### src/rtl/minute_counter.sv
`default_nettype none
// ============================================================================
// Module   : minute_counter
// Purpose  : Minute stage of the alarm-clock timekeeping chain. Counts the
//            change_minute carry from the seconds stage in RUN mode and lets
//            debounced inc/dec buttons adjust the minutes in SET mode. Minutes
//            are held as two BCD digits (00..MAX_LEFT:MAX_RIGHT) for the
//            display mux. A one-cycle change_hour carry is sent to the hour
//            stage only on a RUN-mode wrap from MAX_LEFT:MAX_RIGHT to 00.
// Ports    :
//   clk            in   1  system clock, rising edge
//   rst            in   1  asynchronous reset, active low
//   change_minute  in   1  carry from seconds stage, counted on rising edge
//   set_en         in   1  1 = SET mode, 0 = RUN mode (level)
//   inc            in   1  button level, rising edge = +1 minute in SET
//   dec            in   1  button level, rising edge = -1 minute in SET
//   right_min      out  4  BCD units of minutes
//   left_min       out  4  BCD tens of minutes
//   change_hour    out  1  one-cycle carry pulse to the hour stage
// Revision : 1.0  initial release
// ============================================================================
module minute_counter #(
  parameter int MAX_LEFT  = 5,
  parameter int MAX_RIGHT = 9
) (
  input  logic       clk,
  input  logic       rst,
  input  logic       change_minute,
  input  logic       set_en,
  input  logic       inc,
  input  logic       dec,
  output logic [3:0] right_min,
  output logic [3:0] left_min,
  output logic       change_hour
);

  localparam logic [3:0] C_MAX_LEFT  = 4'(MAX_LEFT);
  localparam logic [3:0] C_MAX_RIGHT = 4'(MAX_RIGHT);

  // --------------------------------------------------------------------------
  // State
  // --------------------------------------------------------------------------
  logic [3:0] r_right;
  logic [3:0] r_left;
  logic       r_change_hour;

  // Edge-detect history. These come out of reset high so that an input which
  // is already asserted when reset is released is not mistaken for an edge.
  logic       r_cm_hist;
  logic       r_inc_hist;
  logic       r_dec_hist;

  // --------------------------------------------------------------------------
  // Rising-edge events
  // --------------------------------------------------------------------------
  logic w_cm_ev;
  logic w_inc_ev;
  logic w_dec_ev;

  assign w_cm_ev  = change_minute & ~r_cm_hist;
  assign w_inc_ev = inc & ~r_inc_hist;
  assign w_dec_ev = dec & ~r_dec_hist;

  // --------------------------------------------------------------------------
  // Candidate increment / decrement values
  // --------------------------------------------------------------------------
  logic [3:0] w_up_right;
  logic [3:0] w_up_left;
  logic [3:0] w_dn_right;
  logic [3:0] w_dn_left;
  logic       w_at_max;

  assign w_at_max = (r_right == C_MAX_RIGHT) && (r_left == C_MAX_LEFT);

  always_comb begin
    w_up_right = r_right + 4'd1;
    w_up_left  = r_left;
    if (r_right == C_MAX_RIGHT) begin
      w_up_right = 4'd0;
      w_up_left  = (r_left == C_MAX_LEFT) ? 4'd0 : (r_left + 4'd1);
    end
  end

  always_comb begin
    w_dn_right = r_right - 4'd1;
    w_dn_left  = r_left;
    if (r_right == 4'd0) begin
      w_dn_right = C_MAX_RIGHT;
      w_dn_left  = (r_left == 4'd0) ? C_MAX_LEFT : (r_left - 4'd1);
    end
  end

  // --------------------------------------------------------------------------
  // Next-state selection
  // --------------------------------------------------------------------------
  logic [3:0] w_next_right;
  logic [3:0] w_next_left;
  logic       w_next_change_hour;

  always_comb begin
    w_next_right       = r_right;
    w_next_left        = r_left;
    w_next_change_hour = 1'b0;

    if (!set_en) begin
      // RUN: only the seconds carry counts; button edges are discarded.
      if (w_cm_ev) begin
        w_next_right       = w_up_right;
        w_next_left        = w_up_left;
        w_next_change_hour = w_at_max;
      end
    end else begin
      // SET: seconds carries are dropped, simultaneous inc+dec cancel out,
      // and a wrap never produces an hour carry.
      if (w_inc_ev && !w_dec_ev) begin
        w_next_right = w_up_right;
        w_next_left  = w_up_left;
      end else if (w_dec_ev && !w_inc_ev) begin
        w_next_right = w_dn_right;
        w_next_left  = w_dn_left;
      end
    end
  end

  // --------------------------------------------------------------------------
  // Registers
  // --------------------------------------------------------------------------
  always_ff @(posedge clk or negedge rst) begin
    if (!rst) begin
      r_right       <= 4'd0;
      r_left        <= 4'd0;
      r_change_hour <= 1'b0;
      r_cm_hist     <= 1'b1;
      r_inc_hist    <= 1'b1;
      r_dec_hist    <= 1'b1;
    end else begin
      r_right       <= w_next_right;
      r_left        <= w_next_left;
      r_change_hour <= w_next_change_hour;
      r_cm_hist     <= change_minute;
      r_inc_hist    <= inc;
      r_dec_hist    <= dec;
    end
  end

  assign right_min   = r_right;
  assign left_min    = r_left;
  assign change_hour = r_change_hour;

endmodule
`default_nettype wire
### config.mk
export PLATFORM = ihp-sg13g2
export DESIGN_NAME = minute_counter
export DESIGN_NICKNAME = d
export VERILOG_FILES = /design/src/rtl/minute_counter.sv
export SDC_FILE = /design/constraint.sdc
export NUM_CORES = 1
export LEC_CHECK = 0
export ABC_AREA = 1
export BUFFER_PORTS_ARGS = -buffer_cell sg13g2_buf_4
export CORE_MARGIN = 20
export CORE_UTILIZATION = 30
export CTS_CLUSTER_DIAMETER = 60
export CTS_CLUSTER_SIZE = 6
export DETAILED_ROUTE_END_ITERATION = 8
export GPL_ROUTABILITY_DRIVEN = 0
export PLACE_DENSITY = 0.52
export SETUP_SLACK_MARGIN = 0.4
export SYNTH_ARGS = -nofsm -noshare
export SYNTH_HDL_FRONTEND = slang
export SYNTH_SLANG_ARGS = --single-unit
### constraint.sdc
create_clock -name clk -period 1 [get_ports clk]
set_input_delay 0.1 -clock clk [delete_from_list [all_inputs] [get_ports clk]]
set_output_delay 0.1 -clock clk [all_outputs]
set_load 0.05 [all_outputs]
-- Word-level counts from Yosys, hierarchy flattened
Index checks and enable logic that the tools add are counted.
- input port bits: 6
- logic and storage cells: 46
- register bits after elaboration: 12
- output and inout port bits: 9
- bitwise operators: 6
- add/sub/neg operators: 4
- eq/ne operators: 4
- muxes and demuxes: 16
- reduce and logical (&&, ||, !) cells: 10
- operators with widths (cell ; count):
    $mux W4 ; 14
    $add A4 B1 Y4 const B ; 2
    $logic_not A4 Y1 ; 2
    $sub A4 B1 Y4 const B ; 2
    $ne A3 B1 Y1 const B ; 2
    $eq A4 B3 Y1 const B ; 1
    $eq A4 B4 Y1 const B ; 1
    $and A1 B1 Y1 ; 3
    $logic_and A1 B1 Y1 ; 3
    $not A1 Y1 ; 3
    $reduce_and A3 Y1 ; 1
    $logic_not A1 Y1 ; 2
    $mux W1 ; 2
    $reduce_and A2 Y1 ; 1
    $reduce_bool A2 Y1 ; 1

-- Depth between registers and ports, before layout
- depth in word-level cells: 7
- mapped depth: 9
- gate-level depth less buffers: 9

-- Worst setup path before layout
Ideal clock, no wire load.
- path kind: register to register
- from: register r_right[0] (netlist: right_min[0])
- to: register r_left[3] (netlist: left_min[3])
- slack: -0.016 ns
- data required time: 0.882 ns
- library setup time: 0.118 ns
- period minus slack after synthesis: 1.016 ns
- cell stages (with the launch flop): 9
- buffers on the path: 0
- arrival: 0.898 ns
- path through: dfrbpq_1 > nand2_1 > inv_1 > nand2_2 > nor3_2 > nand2_1 > nand2_1 > nand3_1 > nand2_1
- cells in the longest elaborated chain, start to end: 4
- elaborated cells on any way between the ends: 8
- classes of those cells: 2 x eq/ne; 4 x mux; 2 x reduce/logical
- ends and longest elaborated chain (what ; RTL line ; text):
    from (decl) ; 43 ; logic [3:0] r_right;
    from (signal assigned) ; 137 ; r_right <= w_next_right;
    $eq A4 B4 Y1 ; 78 ; if (r_right == C_MAX_RIGHT) begin
    $mux W4 ; 78 ;
    $mux W4, on equally long branches ; 107, 115 ;
    $mux W4 ; 105 ; if (!set_en) begin
    to (signal assigned) ; 138 ; r_left <= w_next_left;
    to (decl) ; 44 ; logic [3:0] r_left;
Several ways; a longest one is shown, not always the timed one. The select of a mux whose other input is x is not followed.
A chain may end at the register's enable or synchronous reset.

-- Worst setup path in the final report
- from: register r_right[1] (netlist: right_min[1])
- to: register r_left[0] (netlist: left_min[0])
Same word-level chain as after synthesis.

==> flow_summary.yaml <==
status:
  status: "completed"
die:
  tap_cells: 0
  num_rows: 17
  boundaryPins: 15
  die-area_sq_um: 12100
  fp.dieW_um: 110.0
  start_util_pct: 32.86
  core_area_sq_um: 4473
  fp.dieH_um: 110.0
critical_path:
  ff2ff_path_depth: 7
  start_kind: "flop"
  rrSetupSlack_ns: 0.06
  regToRegEndpoint: "left_min[0]$_DFFE_PN0P_"
  reg2reg_from: "right_min[1]$_DFFE_PN0P_"
  critPathKind: "flop to flop"
  setup.worst_path.end_class: "flop"
  worstPathMaxFanout: 7
  arrival_ns: 1.00
  cp.required_ns: 1.06
drt:
  wl_per_cell_um: 21.03
  antenna_left: 0
  first_pass_iters: 4
  avgViaCountPerCell: 5.447
  drcViolationCount: 0
  dr_total_vias: 828
  wirelength_um: 3196
  drt_iter0_drc: 38
power:
  leakagePower_nw: 161.8
  power-per-cell-area_nw_per_um2: 1160
  power.total_mw: 2.389
  ir_drop_uv: 8923
clock_network:
  cts_sinks: 12
  cts_root_buffer: "buf_4"
  clock_latency_ns: 0.18
  cts_hold_buf: 0
  cts_buffer_depth: 2
  h-tree-depth: 1
  clk_pin_slew_worst_paths_ns: 0.05
  cts_buffers: 3
  cts_tree: "done"
synth:
  postSynthAreaPerCell_sq_um: 12.56
  ys_seq_area_share_pct: 40.00
  synth.ff_latch_count: 12
  synth_cell_types: 20
  syn_area_sq_um: 1470
  synth_nets: 123
  yosysWarningCount: 1
  syn_inst: 117
sta:
  post-route-period-util_pct: 93.98
  max_slew_margin_pct: 92.40
  whs_ns: 0.04570
  finalWorstSetupSlack_ns: 0.06022
  hold_viol: 0
  fin_worst_skew_ns: 0.002637
  worst_pin_slew_ns: 0.1906
  drv_fanout: 0
  setup_viol: 0
  setup_tns_ns: 0
  slew_viol_final: 0
  fmax_mhz: 1064
  rsz0062_at_grt: "true"
  final.min_clock_period_ns: 0.9398
place:
  io_buffers: 14
  dp_slack_ns: 0.04671
  hpwlAfterDp_um: 2203
  placed_area_sq_um: 1733
min_path:
  hold_end: "r_inc_hist$_DFF_PN1_"
  hold_depth: 2
  hold_path_class: "input port to flop"
  hold_path.startpoint: "inc"
cells_and_area:
  area_delta_synth_final_pct: 40.12
  drive_above_1_share_pct: 40.13
  nets: 159
  fillCellCount: 295
  diodes: 0
  final_area_sq_um: 2059
job:
  cap_violations: 0
global_routing:
  track_usage_pct: 3.623
  grt_max_degree: 8
  grt_pass1_vias: 797
  grt-ovfl-total: 0
  grt_pass1_wl_um: 4888
  antenna_found_initial: 0
==> report_power, final <==
group          internal (mW)  switching (mW)
Clock                  0.122           0.115
Sequential             0.844           0.169
Combinational          0.531           0.608
Total                   1.50           0.892
==> layout by cell type (no fill, tap or decap), types with 3 or more instances in the layout <==
cell and count:
buf_1 13, buf_2 3, buf_4 9, buf_8 9, dfrbpq_1 4, dfrbpq_2 8, inv_1 11, inv_2 4
nand2_1 28, nand2_2 13, nand3_1 14, nor2_1 7, nor2_2 6, nor3_2 4, o21ai_1 4
==> synth_stat cells <==
| master | number | area [sq um] |
|---|---|---|
| a21oi_1 | 3 | 27.22 |
| nor3_2 | 2 | 32.66 |
| xor2_1 | 1 | 14.52 |
| xnor2_1 | 2 | 29.03 |
| nand2b_1 | 2 | 18.14 |
| o21ai_1 | 4 | 36.29 |
| inv_2 | 1 | 7.258 |
| nor2b_1 | 1 | 9.072 |
| a21o_1 | 1 | 12.70 |
| nor3_1 | 3 | 27.22 |
| nand2_2 | 5 | 54.43 |
| inv_4 | 1 | 10.89 |
| a21oi_2 | 1 | 14.52 |
| nand3_1 | 14 | 127.0 |
| nor2_1 | 10 | 72.58 |
| nand2_1 | 36 | 261.3 |
| inv_8 | 1 | 18.14 |
| dfrbpq_1 | 12 | 587.9 |
| nor2_2 | 3 | 32.66 |
| inv_1 | 14 | 76.20 |
==> layout make-up <==
| cell class | count | area [sq um] | area share, % |
|---|---|---|---|
| multi-input combinational | 88 | 829.2 | 40.26 |
| sequential | 12 | 602.4 | 29.25 |
| timing repair buffer | 31 | 459.0 | 22.29 |
| inverter | 17 | 117.9 | 5.727 |
| clock buffer | 4 | 50.80 | 2.467 |
==> kinds of logic (layout without fill, tap and decap cells) <==
family / after synthesis / after routing / share of synthesized area, %
AND/OR/NAND/NOR: 76 / 76 / 43.21
buffers and inverters: 17 / 52 / 7.654
flip-flops: 12 / 12 / 40.00
AO/OA/AOI/OAI: 9 / 9 / 6.173
XOR/XNOR: 3 / 3 / 2.963
==> metal layers <==
metal   track usage (%)  wire length (um)
Metal2            8.570              1755
Metal3            6.204              1402
Metal4                0                38
Metal5                0                 0
==> worst max-delay path, cell delays in order, from the launching register on <==
cell and delay (ns):
dfrbpq_2 0.24, nor2_2 0.10, nand3_1 0.12, nand2_2 0.09
inv_4 0.05, nor3_2 0.11, nand2_1 0.08, nand2_2 0.04
==> sequential cells by signal, summed over array words and instances, names as in the netlist <==
name         flops
r_cm_hist        1
right_min        4
r_dec_hist       1
r_inc_hist       1
change_hour      1
left_min         4
==> through the flow <==
stage | instances | util (%)
after CTS | 142 | 42.80
after floorplan | 117 | -
after global placement | 132 | 38.74
after detailed placement | 132 | 38.74
after global routing | 152 | 46.04
final | 152 | 46.04
==> timing repair <==
item | CTS | global route
resized for setup | 12 | 11
setup buffers | 6 | 10
setup endpoints to repair | 17 | 17
pin swaps | 5 | 9
endpoints found under the hold margin | 0 | 0
==> how the worst max path moves through the flow <==
stage                                          to                     start  slack, ns
after floorplan           left_min[3]$_DFFE_PN0P_  right_min[0]$_DFFE_PN0P_       0.13
after global placement    left_min[1]$_DFFE_PN0P_                       dec       0.08
after detailed placement  left_min[1]$_DFFE_PN0P_                       dec       0.05
after CTS                 left_min[0]$_DFFE_PN0P_      r_inc_hist$_DFF_PN1_       0.09
after global routing      left_min[0]$_DFFE_PN0P_  right_min[1]$_DFFE_PN0P_      -0.02
final                     left_min[0]$_DFFE_PN0P_  right_min[1]$_DFFE_PN0P_       0.06
No activity file was read; power rests on OpenSTA's default activity.
